$ cat src/rtl/shift_normalizer.sv
// shift_normalizer: derives the left-shift amount that normalizes a 32-bit
// operand, by leading zeros (mode 00) or by redundant sign bits (mode 01).
// A fixed 5-step binary search (k = 16, 8, 4, 2, 1) runs one step per clock.
// Mode 1x passes the operand straight through. result == value_in << shiftamt
// always holds.
module shift_normalizer #(
  parameter int unsigned ZERO_AMT = 31
) (
  input  logic        clk,
  input  logic        rst_n,
  input  logic        start,
  input  logic [31:0] value_in,
  input  logic [1:0]  mode,
  output logic        busy,
  output logic        done,
  output logic [31:0] result,
  output logic [4:0]  shiftamt,
  output logic        zero
);

  typedef enum logic [1:0] {
    S_IDLE  = 2'b00,
    S_SHIFT = 2'b01,
    S_DONE  = 2'b10
  } state_t;

  localparam logic [2:0] LAST_STEP = 3'd4;

  state_t      state_q, state_d;
  logic [2:0]  step_q, step_d;
  logic [31:0] work_q, work_d;
  logic [4:0]  amt_q, amt_d;
  logic        sign_q, sign_d;
  logic [31:0] oper_q, oper_d;
  logic [31:0] result_q, result_d;
  logic [4:0]  shiftamt_q, shiftamt_d;
  logic        zero_q, zero_d;

  logic [4:0]  k;
  logic [31:0] lead_mask;
  logic [31:0] sign_mask;
  logic [31:0] sign_field;
  logic        top_zero;
  logic        top_sign;
  logic        take;
  logic [31:0] step_work;
  logic [4:0]  step_amt;
  logic        op_empty;
  logic        accept;

  // One binary-search step on the working value: test the top k (or k+1) bits.
  always_comb begin
    k          = 5'd16 >> step_q;
    lead_mask  = ~(32'hFFFF_FFFF >> k);
    sign_mask  = ~(32'hFFFF_FFFF >> (6'(k) + 6'd1));
    sign_field = work_q & sign_mask;
    top_zero   = ((work_q & lead_mask) == '0);
    top_sign   = (sign_field == '0) || (sign_field == sign_mask);
    take       = sign_q ? top_sign : top_zero;
    step_work  = take ? (work_q << k) : work_q;
    step_amt   = take ? (amt_q + k) : amt_q;
    // Operand with no normalizing bit is flagged from the latched operand.
    op_empty   = sign_q ? ((oper_q == '0) || (oper_q == '1)) : (oper_q == '0);
  end

  // Next-state, datapath and result-register update.
  always_comb begin
    state_d    = state_q;
    step_d     = step_q;
    work_d     = work_q;
    amt_d      = amt_q;
    sign_d     = sign_q;
    oper_d     = oper_q;
    result_d   = result_q;
    shiftamt_d = shiftamt_q;
    zero_d     = zero_q;
    accept     = start && (state_q != S_SHIFT);

    case (state_q)
      S_SHIFT: begin
        work_d = step_work;
        amt_d  = step_amt;
        step_d = step_q + 3'd1;
        if (step_q == LAST_STEP) begin
          state_d    = S_DONE;
          step_d     = '0;
          result_d   = op_empty ? (oper_q << ZERO_AMT) : step_work;
          shiftamt_d = op_empty ? 5'(ZERO_AMT) : step_amt;
          zero_d     = op_empty;
        end
      end
      S_IDLE, S_DONE: begin
        if (accept) begin
          oper_d = value_in;
          work_d = value_in;
          amt_d  = '0;
          sign_d = mode[0];
          step_d = '0;
          if (mode[1]) begin
            state_d    = S_DONE;
            result_d   = value_in;
            shiftamt_d = '0;
            zero_d     = 1'b0;
          end else begin
            state_d = S_SHIFT;
          end
        end else begin
          state_d = S_IDLE;
        end
      end
      default: state_d = S_IDLE;
    endcase
  end

  // State and result registers; synchronous active-low reset wins over all.
  always_ff @(posedge clk) begin
    if (!rst_n) begin
      state_q    <= S_IDLE;
      step_q     <= '0;
      work_q     <= '0;
      amt_q      <= '0;
      sign_q     <= 1'b0;
      oper_q     <= '0;
      result_q   <= '0;
      shiftamt_q <= '0;
      zero_q     <= 1'b0;
    end else begin
      state_q    <= state_d;
      step_q     <= step_d;
      work_q     <= work_d;
      amt_q      <= amt_d;
      sign_q     <= sign_d;
      oper_q     <= oper_d;
      result_q   <= result_d;
      shiftamt_q <= shiftamt_d;
      zero_q     <= zero_d;
    end
  end

  assign busy     = (state_q == S_SHIFT);
  assign done     = (state_q == S_DONE);
  assign result   = result_q;
  assign shiftamt = shiftamt_q;
  assign zero     = zero_q;

endmodule

$ cat config.mk
export PLATFORM = asap7
export DESIGN_NAME = shift_normalizer
export DESIGN_NICKNAME = d
export VERILOG_FILES = /design/src/rtl/shift_normalizer.sv
export SDC_FILE = /design/constraint.sdc
export NUM_CORES = 1
export LEC_CHECK = 0
export BUFFER_PORTS_ARGS = -buffer_cell BUFx2_ASAP7_75t_R
export CORE_ASPECT_RATIO = 1.5
export CORE_MARGIN = 2
export CORE_UTILIZATION = 65
export CORNER = BC
export CTS_BUF_LIST = BUFx16f_ASAP7_75t_R
export CTS_CLUSTER_SIZE = 40
export DETAILED_ROUTE_END_ITERATION = 8
export MAX_ROUTING_LAYER = M5
export PLACE_DENSITY = 0.88
export SYNTH_ARGS = -nofsm -noshare
export SYNTH_HDL_FRONTEND = slang
export SYNTH_SLANG_ARGS = --single-unit
$ cat constraint.sdc
# times in ps, capacitances in fF
create_clock -name clk -period 590 [get_ports clk]
set_input_delay 59 -clock clk [delete_from_list [all_inputs] [get_ports clk]]
set_output_delay 59 -clock clk [all_outputs]
set_load 10 [all_outputs]
**After elaboration in Yosys (flattened, before gate mapping)**

Index checks and enable logic that the tools add are counted.

- Output and inout bits: 40
- Register bits after elaboration: 113

- Reductions and logical operators: 12
- Shifts and indexed selects: 4
- Equality and inequality tests: 9
- Add/sub/neg operators: 3
- Bitwise logic cells: 4
- Multiplexer cells: 29

Operator list:

| kind | number |
|---|---|
| $mux 32 | 6 |
| $pmux 32 s2 | 2 |
| $logic_not 32->1 | 3 |
| $and 32x32->32 | 2 |
| $not 32->32 | 2 |
| $eq 32x32->1 | 1 |
| $eq 32x32->1 const B | 1 |
| $shl 32x5->32 | 1 |
| $shr 32x5->32 const A | 1 |
| $shr 32x6->32 const A | 1 |
| $mux 5 | 6 |
| $pmux 5 s2 | 2 |
| $add 5x1->6 const B | 1 |
| $mux 2 | 3 |
| $mux 3 | 2 |
| $pmux 3 s2 | 1 |
| $add 5x5->5 | 1 |
| $mux 1 | 5 |
| $shr 5x3->5 const A | 1 |
| $ne 2x1->1 const B | 2 |
| $ne 2x2->1 const B | 2 |
| $pmux 2 s2 | 1 |
| $reduce_and 2->1 | 2 |
| $reduce_and 4->1 | 1 |
| 10 further kinds | 11 |

**Logic depth before layout (Yosys ltp)**

Gate-level depths: netlist of the first run.

- Word-level depth: 12
- Mapped depth: 14
- Depth with buffers taken out: 10

**Worst setup path after synthesis of the first run**

Ideal clock, no wire load.

- Path kind: register -> register
- From: reg step_q[1]
- To: reg amt_q[4]
- Setup slack: 303.0 ps
- Period minus slack after synthesis: 287.0 ps
- Cell stages (with the launch flop): 13
- Data arrival time: 271.6 ps
- Library setup time: 15.4 ps
- Cells stage by stage: DFFHQNx1 BUFx6f BUFx12f BUFx3 OR3x1 BUFx2 AO21x1 OAI22x1 FAx1 XNOR2x2 AND2x2 XNOR2x1 AO32x1

- Longest elaborated chain between the ends: 10
- Elaborated cells between the ends (all ways): 16

RTL lines:

| item | line | source |
|---|---|---|
| start: declaration | 30 | `logic [2:0] step_q, step_d;` |
| start signal: assignment | 129 | `step_q <= step_d;` |
| $shr 5x3->5 * | 53 | `k = 5'd16 >> step_q;` |
| $add 5x1->6 | 55 | `sign_mask = ~(32'hFFFF_FFFF >> (6'(k) + 6'd1));` |
| $shr 32x6->32 | 55 |  |
| $not 32->32 | 55 |  |
| $and 32x32->32 | 56 | `sign_field = work_q & sign_mask;` |
| $eq 32x32->1 / $logic_not 32->1 (equally long branches) | 58 | `top_sign = (sign_field == '0) \|\| (sign_field == sign_mask);` |
| $logic_or 1x1->1 | 58 |  |
| $mux 1 | 59 | `take = sign_q ? top_sign : top_zero;` |
| $mux 5 * | 61 | `step_amt = take ? (amt_q + k) : amt_q;` |
| $pmux 5 s2 * | 79 | `case (state_q)` |
| end signal: assignment | 131 | `amt_q <= amt_d;` |
| end: declaration | 32 | `logic [4:0] amt_q, amt_d;` |

Every way passes the cells marked *; elsewhere a longest branch is shown, timed or not.
A chain may end at the register's enable or synchronous reset.

**Worst setup path in the final report of the first run**

- From: reg step_q[0]
- To: reg result_q[30] (netlist: result[30])

- Longest elaborated chain between the ends: 12
- Elaborated cells between the ends (all ways): 21

RTL lines:

| item | line | source |
|---|---|---|
| $shr 5x3->5 | 53 |  |
| $add 5x1->6 | 55 |  |
| $shr 32x6->32 | 55 |  |
| $not 32->32 | 55 |  |
| $and 32x32->32 | 56 |  |
| $eq 32x32->1 / $logic_not 32->1 (equally long branches) | 58 |  |
| $logic_or 1x1->1 | 58 |  |
| $mux 1 | 59 |  |
| $mux 32 | 60 | `step_work = take ? (work_q << k) : work_q;` |
| $mux 32 | 87 | `result_d = op_empty ? (oper_q << ZERO_AMT) : step_work;` |
| $mux 32 | 84 | `if (step_q == LAST_STEP) begin` |
| $pmux 32 s2 | 79 |  |
| end signal: assignment | 134 | `result_q <= result_d;` |
| end: declaration | 35 | `logic [31:0] result_q, result_d;` |

Parallel ways exist; a longest one is shown, timed or not. The select of a mux whose other input is x is not followed.

==> summary.txt, run 1 <==
Outcome
  – Outcome: complete, no violations

CTS
  – Max Root-Sink Buffers: 2
  – Post-CTS Repair Setup Buffers: 0
  – H-Tree Depth: 4
  – TritonCTS buffer count: 17
  – Worst-path clk slew: slightly above 10 ps
  – Worst skew pair latency: 50 ps
  – Hold-fix buffers, CTS: 0
  – Clock sink count: around 110
  – Root buffer cell: BUFx16f
  – Post-CTS sizing: 0
  – TritonCTS clock tree: done

Yosys
  – Unique masters post-synth: 46
  – Top-area cell type share of the netlist area: 29.3%
  – Synth Warn #: 1
  – Most frequent cell after synthesis: DFFHQNx1
  – Async S/R FF share, synth: 0%
  – Synthesized cell area: 112 sq um
  – Main synth FF type: DFFHQNx1
  – Cell count after synthesis: approximately 920
  – Sequential share of the synthesized area: 29.3%
  – Top post-synthesis cells by count: 113 x DFFHQNx1, 95 x AO21x1, 81 x INVx1, 76 x OA211x2, 71 x NAND2x1
  – Main area contributors after synthesis: DFFHQNx1 29%, OA211x2 7.9%, AO21x1 7.4%
  – Dominant cell type by area after synthesis: DFFHQNx1
  – Mapped Avg Cell Area: about 0.12 sq um
  – Syn_nets: 955
  – Flops & latches, synth: 113

Timing
  – RSZ-0062 raised after global routing: no
  – Final worst slack: between 150 and 200 ps
  – Fin. Hold Viols: 0
  – Final setup TNS: 0 ps
  – Actual slew at the worst max-slew pin: ~220 ps
  – Tcrit/Tclk final: 71.3%
  – F_max: between 2 and 2.5 GHz
  – Pins Over Slew Limit: 0
  – Hold_ws: 34.2 ps
  – Finish-stage setup viols: 0
  – Post-route minimum period: 421 ps
  – Clock Skew: 8.70 ps
  – Slew margin rel.: 31.3%

Worst setup path
  – Crit path kind: flop to flop
  – CP arrival: 461 ps
  – CP required: 630 ps
  – Crit. End Element: flop
  – Worst r2r src: step_q[0]
  – CP startpoint: step_q[0]
  – Critical Path Start Type: flop
  – Worst r2r path cells: 9
  – Max FO, Critical Path: 25

Die
  – Die footprint: 296 sq um
  – Die height: 20.1 microns
  – DIE WIDTH: 14.7 microns
  – IO Pins: 77
  – Core Footprint: 169 sq um
  – Initial Utilization: around 66%
  – Cell Rows: 59

Placed design
  – Pre-CTS setup slack: 186 ps
  – Gpl congestion: 0.748
  – Post-DP HPWL: 2.20 mm
  – IO buf count: 76
  – DP Cell Count: 1029
  – Area post-placement: 115 sq um

Pwr
  – Worst IR drop on VDD: 0.00716 V
  – Leakage: 0.0791 uW
  – Pwr/cell area: 8710 nW/um^2

Final layout
  – Antenna Cells: 0
  – Final instance area: 123 sq um
  – FILL cells: 792
  – Post-route insts no fill: about 1100
  – Layout area overhead: 9.02%
  – Nets: 969
  – Ratio of cells with drive above 1 in the final layout: 35.2%

Route
  – Via/cell ratio: 9.20
  – # DRC: 0
  – Routed Wire Length: 3.17 mm
  – WL M4: 469 microns
  – Drt pass-1 iters: 4
  – WL/cell: 2.98 microns
  – Routed vias: 9761
  – M3 WL post-DR: 1.62 mm
  – 1st-iter DRT viols: 370
  – Post-DRT Antenna Nets: 0
  – Routed M2 length: around 900 microns

Worst hold path
  – Min-Delay Startpoint: value_in[6]
  – HP Class: input port to flop
  – Hold path depth: 2

GRT
  – First-pass GRT wire length: about 4.7 mm
  – Pin count of the biggest net entering global routing: a little under 90
  – Overflow left after global routing: 0
  – Vias in the first global route: between 8000 and 9000
  – Gr usage total: 16.2%

Job
  – Max cap viols: 0
cell families after synthesis:
group / Yosys count / synth area share [%]
AOI/OAI and AO/OA: 368 / 38.9
xor gates and xnor gates: 5 / 0.726
adders and majority gates: 2 / 0.363
DFF: 113 / 29.3
and+or+nand+nor: 256 / 21.0
buffers and inverters: 172 / 9.74
state kept, by name, indices dropped and copies added, names as in the netlist:
signal / cells
amt_q: 5
zero: 1
step_q: 3
shiftamt: 5
oper_q: 32
result: 32
sign_q: 1
work_q: 32
state_q: 2
final cells by class:
cell class | count | area [sq um] | share of cell area, %
flip-flops and latches | 113 | 33.0 | 26.9
multi-input cells | 631 | 68.6 | 56.0
clock buffers | 20 | 6.42 | 5.23
repair buffers | 83 | 6.15 | 5.02
well taps | 118 | 3.44 | 2.81
inverters | 84 | 3.72 | 3.03
clock inverters | 12 | 1.31 | 1.07
per-stage QoR:
stage	util, %	power (uW)
2_1_floorplan	-	545
3_3_place_gp	67.8	574
3_5_place_dp	67.8	576
4_1_cts	72.3	1060
5_1_grt	72.3	1080
6_report	72.3	1070
layout by cell type, fill, tap and decap left out, drive strengths merged, types with 7 or more instances in the layout:
master,Yosys,routed
AND3,53,53
OR3,37,37
OA211,76,76
AOI22,7,7
BUF,88,103
AND4,13,13
OR2,7,7
AO32,24,24
AO222,14,14
OA22,16,16
OA21,45,45
OR4,14,14
DFFHQN,113,113
AOI21,15,15
AO22,16,16
INV,84,95
AND2,40,40
NAND2,72,72
AO21,95,95
OAI22,12,12
AO221,17,17
OAI21,12,12
NOR2,10,10
power by group:
part	switching [uW]	leakage, uW	internal, uW
Combinational	124	0.0534	103
Clock	170	0.00737	322
Sequential	28.9	0.0183	320
final timing paths:
check | to | slack (ps)
setup / recovery | result[30] | 169
hold / removal | oper_q[6] | 34
setup reg to reg | result[30] | 169
hold reg to reg | zero | 42
worst max-delay path, stage by stage (launching register included):
cell and delay [ps]:
DFFHQNx1 91, BUFx3 41, AOI21x1 18, OR2x2 23, OA211x2 27, AOI21x1 50
NAND2x2 53, OA211x2 52, AO222x2 29, AO21x1 15
routing by layer:
layer / share of wire, % / vias up / track usage [%]
M7: 0 / - / -
M6: 0 / 0 / -
M5: 5.9 / 0 / 4.62
M4: 15 / 166 / 3.76
M3: 51 / 1064 / 26.6
M2: 28 / 5111 / 25.4
M1: - / 3420 / -
No activity file was read; power rests on OpenSTA's default activity.
==> inputs of run 2 (changes only) <==
--- a/config.mk
+++ b/config.mk
@@ -5,16 +5,17 @@
 export SDC_FILE = /design/constraint.sdc
 export NUM_CORES = 1
 export LEC_CHECK = 0
+export ABC_AREA = 1
 export BUFFER_PORTS_ARGS = -buffer_cell BUFx2_ASAP7_75t_R
 export CORE_ASPECT_RATIO = 1.5
 export CORE_MARGIN = 2
-export CORE_UTILIZATION = 65
+export CORE_UTILIZATION = 61
 export CORNER = BC
 export CTS_BUF_LIST = BUFx16f_ASAP7_75t_R
 export CTS_CLUSTER_SIZE = 40
 export DETAILED_ROUTE_END_ITERATION = 8
 export MAX_ROUTING_LAYER = M5
-export PLACE_DENSITY = 0.88
+export PLACE_DENSITY = 0.83
 export SYNTH_ARGS = -nofsm -noshare
 export SYNTH_HDL_FRONTEND = slang
 export SYNTH_SLANG_ARGS = --single-unit
==> constraint.sdc (replaced) <==
# times in ps, capacitances in fF
create_clock -name clk -period 390 [get_ports clk]
set_input_delay 39 -clock clk [delete_from_list [all_inputs] [get_ports clk]]
set_output_delay 39 -clock clk [all_outputs]
set_load 10 [all_outputs]
==> run 2 against run 1 <==
Compared with the run above:
- via count grew 2.5%
- hold slack got worse by 26 ps
- total power up 64%
- routed wire length is 1.6% lower
- largest power group unchanged
- clock power increased by 40%
- fmax increased by 28%
- register-to-register slack worse by 110 ps
- clock skew down 3.1 ps
- synthesized cell count grew 21%
- global-route usage is 2.1 points lower
- critical path depth up 4
- sequential share of layout area decreased by 3.7 points
==> summary.txt, run 2 <==
Yosys
  – Cell count after synthesis: 1104 (+21%)
  – Syn_nets: 1143 (+20%)
  – Synth Warn #: 1 (unchanged)
  – Unique masters post-synth: 33 (-28%)
  – Most frequent cell after synthesis: AOI21x1
  – Main area contributors after synthesis: DFFHQNx1 25%, AOI21x1 14%, OAI21x1 12%
  – Top-area cell type share of the netlist area: 25.3% (-4.0 points)
  – Sequential share of the synthesized area: 25.3% (-4.0 points)
  – Synthesized cell area: 130 sq um (+16%)
  – Async S/R FF share, synth: 0% (unchanged)
  – Mapped Avg Cell Area: 0.118 sq um (-3.8%)
  – Flops & latches, synth: 113 (unchanged)
  – Top post-synthesis cells by count: 155 x AOI21x1, 146 x NAND2x1, 131 x OAI21x1, 118 x INVx1, 113 x DFFHQNx1
  – Dominant cell type by area after synthesis: DFFHQNx1
  – Main synth FF type: DFFHQNx1

Worst setup path
  – Critical path's slowest cell: BUFx3
  – CP cell instances: BUFx3, NOR2x1, AND2x2, INVx1, BUFx3, OAI21x1, AOI21x1, NOR2x1, OAI21x1, NAND2x1, AOI21x1, NAND2x1, AOI21x1
  – CP required: 422 ps (-209 ps)
  – Buffer and inverter count on the worst path: 3 (+2)
  – Reg2reg setup slack: 60 ps (-109 ps)
  – Crit. End Element: flop
  – Max FO, Critical Path: 29 (+16%)
  – CP arrival: 361 ps (-100 ps)
  – Most used cell, CP: AOI21x1
  – Critical Path Start Type: flop
  – R2r endpoint: result[14]
  – CP endpoint: result[14]
  – Worst r2r src: step_q[0]
  – CP startpoint: step_q[0]
  – CP delay by family, top: compound AO/OA/AOI/OAI gates
  – Crit path kind: flop to flop
  – CP max stage delay: 46 ps (-46 ps)
  – Worst r2r path cells: 13 (+4)
  – Worst path depth: 13 (+4)

GRT
  – Vias in the first global route: 9178 (+8.6%)
  – Overflow left after global routing: 0 (unchanged)
  – Pin count of the biggest net entering global routing: 49 (-44%)
  – Gr usage total: 14.1% (-2.1 points)
  – First-pass GRT wire length: 4.82 mm (+2.4%)

CTS
  – TritonCTS clock tree: done
  – Worst skew pair latency: 48 ps (-3 ps)
  – Hold-fix buffers, CTS: 0 (unchanged)
  – Post-CTS Repair Setup Buffers: 0 (unchanged)
  – Max Root-Sink Buffers: 2 (unchanged)
  – TritonCTS buffer count: 17 (unchanged)
  – Root buffer cell: BUFx16f
  – Clock sink count: 113 (unchanged)
  – Post-CTS sizing: 0 (unchanged)
  – Worst-path clk slew: 9 ps (about the same)
  – H-Tree Depth: 4 (unchanged)

Die
  – IO Pins: 77 (unchanged)
  – Die footprint: 349 sq um (+18%)
  – Core Footprint: 208 sq um (+23%)
  – Cell Rows: 65 (+10%)
  – Die height: 21.9 microns (+8.9%)
  – DIE WIDTH: 15.9 microns (+8.1%)
  – Initial Utilization: 62.5% (-3.8 points)

Pwr
  – Worst IR drop on VDD: 0.00505 V (-29%)
  – Leakage: 0.0835 uW (+5.6%)
  – Pwr/cell area: 12300 nW/um^2 (+42%)
  – Tot Pwr: 1760 uW (+64%)

Route
  – Via/cell ratio: 7.81 (-15%)
  – Routed vias: 10000 (+2.5%)
  – # DRC: 0 (unchanged)
  – Drt pass-1 iters: 4 (unchanged)
  – Post-DRT Antenna Nets: 0 (unchanged)
  – WL/cell: 2.43 microns (-19%)
  – 1st-iter DRT viols: 180 (-51%)
  – Routed Wire Length: 3.12 mm (-1.6%)

Timing
  – Slew margin rel.: 60.1% (+29 points)
  – Pins Over Slew Limit: 0 (unchanged)
  – Final setup TNS: 0 ps (unchanged)
  – F_max: 3.03 GHz (+28%)
  – Actual slew at the worst max-slew pin: 128 ps (-92.2 ps)
  – Finish-stage setup viols: 0 (unchanged)
  – Post-route minimum period: 330 ps (-91.1 ps)
  – Tcrit/Tclk final: 84.5% (+13 points)
  – RSZ-0062 raised after global routing: no
  – Fin. Hold Viols: 0 (unchanged)
  – Clock Skew: 5.62 ps (-3.08 ps)

Final layout
  – FILL cells: 1073 (+35%)
  – Final instance area: 142 sq um (+16%)
  – Most common cell after layout, fill and taps aside: AOI21x1
  – Ratio of cells with drive above 1 in the final layout: 22.7% (-13 points)
  – Most frequent cells in the layout: 155 x AOI21x1, 146 x NAND2x1, 131 x OAI21x1
  – Antenna Cells: 0 (unchanged)
  – Nets: 1178 (+22%)
  – Layout area overhead: 9.26%

Placed design
  – Post-DP HPWL: 2.32 mm (+5.6%)
  – Area post-placement: 135 sq um (+18%)
  – Gpl congestion: 0.680 (-9.1%)
  – IO buf count: 76 (unchanged)

Job
  – Max cap viols: 0 (unchanged)

Outcome
  – Outcome: complete, no violations

Worst hold path
  – HP Class: input port to flop
[run 2: changes by cell type in the layout (fill, tap and decap cells not counted), sizes merged, moves of 20 or more]
cell / delta
AO21: -57
OA21: +20
INV: +40
AO32: -23
AOI21: +140
NOR2: +84
NOR3: +29
OR3: -35
AND3: -50
OA211: -58
OAI21: +119
NAND2: +75
[run 2: logic make-up (layout without fill, tap and decap cells)]
| family | count (synthesis) | after routing | share of synthesized area, % |
|---|---|---|---|
| AO/OA/AOI/OAI | 436 | 436 | 39.1 |
| XOR/XNOR | 3 | 3 | 0.369 |
| adder cells (fa/ha/maj) | 2 | 2 | 0.313 |
| buffers and inverters | 209 | 257 | 9.33 |
| flip-flops | 113 | 113 | 25.3 |
| AND/OR/NAND/NOR | 341 | 341 | 25.7 |
[run 2: worst min-delay path by stage]
stage / slack (ps) / cells past startpoint / endpoint / from
floorplan: 39 / 1 / zero / zero
global placement: 40 / 1 / zero / zero
detailed placement: 40 / 1 / zero / zero
CTS: 4 / 2 / sign_q / mode[0]
global route: 7 / 2 / sign_q / mode[0]
finish: 8 / 2 / sign_q / mode[0]
[run 2: stage by stage]
step / utilization [%] / setup slack (ps) / hold WS, ps / instances
2_1_floorplan: - / 106 / 39.2 / 1104
3_3_place_gp: 65.0 / 74.1 / 40.4 / 1250
3_5_place_dp: 65.0 / 74.2 / 40.5 / 1250
4_1_cts: 68.3 / 71.9 / 4.43 / 1282
5_1_grt: 68.3 / 54.0 / 6.96 / 1282
6_report: 68.3 / 60.5 / 8.03 / 1282
[run 2: layer usage]
layer,wire (microns),vias up,GRT usage (%)
M1,-,3771,-
M4,333,86,2.45
M2,1030,5444,23.3
M3,1650,707,23.6
M6,0,0,-
M5,102,0,2.90
M7,0,-,-
[run 2: final cells by class]
| cell class | count | area [sq um] | share of cell area (%) |
|---|---|---|---|
| clock buffers | 19 | 6.09 | 4.28 |
| well taps | 130 | 3.79 | 2.66 |
| clock inverters | 13 | 0.831 | 0.584 |
| inverters | 122 | 5.44 | 3.82 |
| flip-flops and latches | 113 | 33.0 | 23.1 |
| multi-input cells | 782 | 85.2 | 59.8 |
| repair buffers | 103 | 8.08 | 5.67 |
[run 2: power by group]
group,total [uW],internal (uW),switching [uW],leakage (uW)
clock network,688,455,233,0.00670
logic,523,176,347,0.0585
registers,545,498,47.2,0.0182
total,1760,1130,627,0.0835
==> inputs of run 3 (changes only) <==
==> constraint.sdc (replaced) <==
# times in ps, capacitances in fF
create_clock -name clk -period 315 [get_ports clk]
set_input_delay 31.5 -clock clk [delete_from_list [all_inputs] [get_ports clk]]
set_output_delay 31.5 -clock clk [all_outputs]
set_load 10 [all_outputs]
==> run 3 against run 2 <==
Compared with the run above:
- sequential cell count unchanged
- cell area increased by 1.1%
- sequential power rose by 23%
- first-iteration DRC count down 23%
- fmax is 11% higher
- critical endpoint is now result[28]
==> summary.txt, run 3 (synthesis results as in run 2) <==
Outcome
  – Outcome: complete, no violations

Pwr
  – NetSw: 777 uW (+24%)
  – Switching part of the total: 36.0% (+0.32 points)
  – Clock share of power: 38.1% (-1.1 points)
  – Leakage: 0.0853 uW (+2.2%)
  – Pwr/cell area: 15000 nW/um^2 (+22%)
  – Sequential share of power: 31.1% (about the same)
  – Worst IR drop on VDD: 0.00679 V (+34%)
  – Internal: 1380 uW (+22%)
  – Comb pwr share: 30.8% (+1.0 points)
  – Tot Pwr: 2160 uW (+23%)

Route
  – # DRC: 0 (unchanged)
  – 1st-iter DRT viols: 139 (-23%)
  – WL/cell: 2.42 microns (-0.47%)
  – Routed Wire Length: 3.14 mm (+0.77%)
  – Drt pass-1 iters: 4 (unchanged)
  – Post-DRT Antenna Nets: 0 (unchanged)
  – Routed vias: 10100 (+0.73%)
  – Via/cell ratio: 7.77 (-0.51%)

Timing
  – Tcrit/Tclk final: 94.2% (+9.7 points)
  – Pins Over Slew Limit: 0 (unchanged)
  – Actual slew at the worst max-slew pin: 124 ps (-3.41 ps)
  – Finish-stage setup viols: 0 (unchanged)
  – Slew margin rel.: 61.1% (+1.1 points)
  – F_max: 3.37 GHz (+11%)
  – Final setup TNS: 0 ps (unchanged)
  – Post-route minimum period: 297 ps (-32.7 ps)
  – Clock Skew: 6.76 ps (+1.14 ps)
  – RSZ-0062 raised after global routing: no
  – Fin. Hold Viols: 0 (unchanged)

Placed design
  – Post-DP HPWL: 2.39 mm (+2.8%)
  – Gpl congestion: 0.752 (+11%)
  – IO buf count: 76 (unchanged)

Job
  – Max cap viols: 0 (unchanged)

CTS
  – TritonCTS buffer count: 17 (unchanged)
  – Worst skew pair latency: 48 ps (about the same)
  – Clock sink count: 113 (unchanged)
  – Root buffer cell: BUFx16f
  – Worst-path clk slew: 9 ps (about the same)
  – Max Root-Sink Buffers: 2 (unchanged)
  – H-Tree Depth: 4 (unchanged)
  – TritonCTS clock tree: done

GRT
  – First-pass GRT wire length: 4.85 mm (+0.56%)
  – Overflow left after global routing: 0 (unchanged)
  – Vias in the first global route: 9120 (-0.63%)
  – Pin count of the biggest net entering global routing: 49 (unchanged)
  – Gr usage total: 14.2% (+0.043 points)

Final layout
  – FILL cells: 1067 (-0.56%)
  – Layout area overhead: 10.4%
  – Ratio of cells with drive above 1 in the final layout: 23.7% (+1.1 points)
  – Most frequent cells in the layout: 155 x AOI21x1, 146 x NAND2x1, 131 x OAI21x1
  – Nets: 1194 (+1.4%)
  – Antenna Cells: 0 (unchanged)
  – Most common cell after layout, fill and taps aside: AOI21x1

Worst setup path
  – Reg2reg setup slack: 18 ps (-42 ps)
  – Crit. End Element: flop
  – CP required: 348 ps (-74 ps)
  – R2r endpoint: result[28]
  – Crit path kind: flop to flop
  – Worst r2r src: step_q[2]
  – Worst r2r path cells: 12 (-1)
  – Critical path's slowest cell: DFFHQNx1
  – CP max stage delay: 39 ps (-6 ps)
  – CP arrival: 330 ps (-32 ps)
  – CP cell instances: INVx1, NOR2x2, INVx4, AOI21x1, NOR3x1, INVx1, NAND2x1, BUFx6f, OAI21x1, OAI21x1, NAND2x1, AOI21x1
  – Critical Path Start Type: flop
  – Max FO, Critical Path: 15 (-48%)

Die
  – IO Pins: 77 (unchanged)
  – Die height: 21.9 microns (unchanged)
  – Initial Utilization: 62.5% (unchanged)
  – Cell Rows: 65 (unchanged)
  – Core Footprint: 208 sq um (unchanged)
  – DIE WIDTH: 15.9 microns (unchanged)
  – Die footprint: 349 sq um (unchanged)

Worst hold path
  – Min-Delay Startpoint: value_in[20]
  – Hold path endpoint: oper_q[20]
  – Hold path depth: 2 (unchanged)
  – HP Class: input port to flop
## run 3: how the worst max path moves through the flow
stage / startpoint / end / depth (start not counted)
after global placement: step_q[2] / work_q[17] / 11
after floorplan: step_q[2] / shiftamt[4] / 13
after global routing: step_q[2] / result[17] / 12
after CTS: step_q[2] / result[18] / 12
after detailed placement: step_q[2] / result[19] / 13
final: step_q[2] / result[28] / 12
## run 3: power by group through the flow
stage	clock, uW	sequential [uW]	combinational [uW]
2_1_floorplan	0	665	581
3_3_place_gp	0	682	653
3_5_place_dp	0	682	656
4_1_cts	823	670	660
5_1_grt	846	672	685
6_report	822	671	664
## run 3: area by class of cell
cell class              count  area, sq um  area share [%]
clock buffers              18         5.77            4.01
clock inverters            14        0.889           0.618
inverters                 122         5.44            3.78
multi-input cells         782         85.2            59.2
flip-flops and latches    113         33.0            22.9
well taps                 130         3.79            2.63
repair buffers            119         9.87            6.86
## run 3: per-layer routing
metal,share of wire [%],routed length (microns),up-vias,GRT usage (%)
M3,54,1680,709,23.7
M5,2.3,71,0,2.19
M6,0,0,0,-
M7,0,0,-,-
M4,11,352,73,2.98
M1,-,-,3803,-
M2,33,1030,5496,23.5
## run 3: stage by stage
step / utilization (%) / cell area, sq um / setup WS (ps) / hold WS (ps) / cells
finish: 69.0 / 144 / 18.1 / 6.39 / 1298
global placement: 65.8 / 137 / 28.4 / 40.4 / 1265
global route: 69.0 / 144 / 8.19 / 2.43 / 1298
CTS: 69.0 / 144 / 22.5 / 2.89 / 1298
detailed placement: 65.8 / 137 / 25.1 / 41.6 / 1265
floorplan: - / 130 / 31.0 / 37.1 / 1104
## run 3: repair_timing
action,4_1_cts,5_1_grt
hold buffers,1,0
resized for setup,0,0
hold endpoints to repair,1,0
setup buffers,0,0
## run 3: worst max-delay path, delay by kind of cell, from the launching register on
family                 cells  cell delay (ps)
buffers and inverters      4               96
and+or+nand+nor            4               86
AOI/OAI and AO/OA          4               48
DFF                        1               39
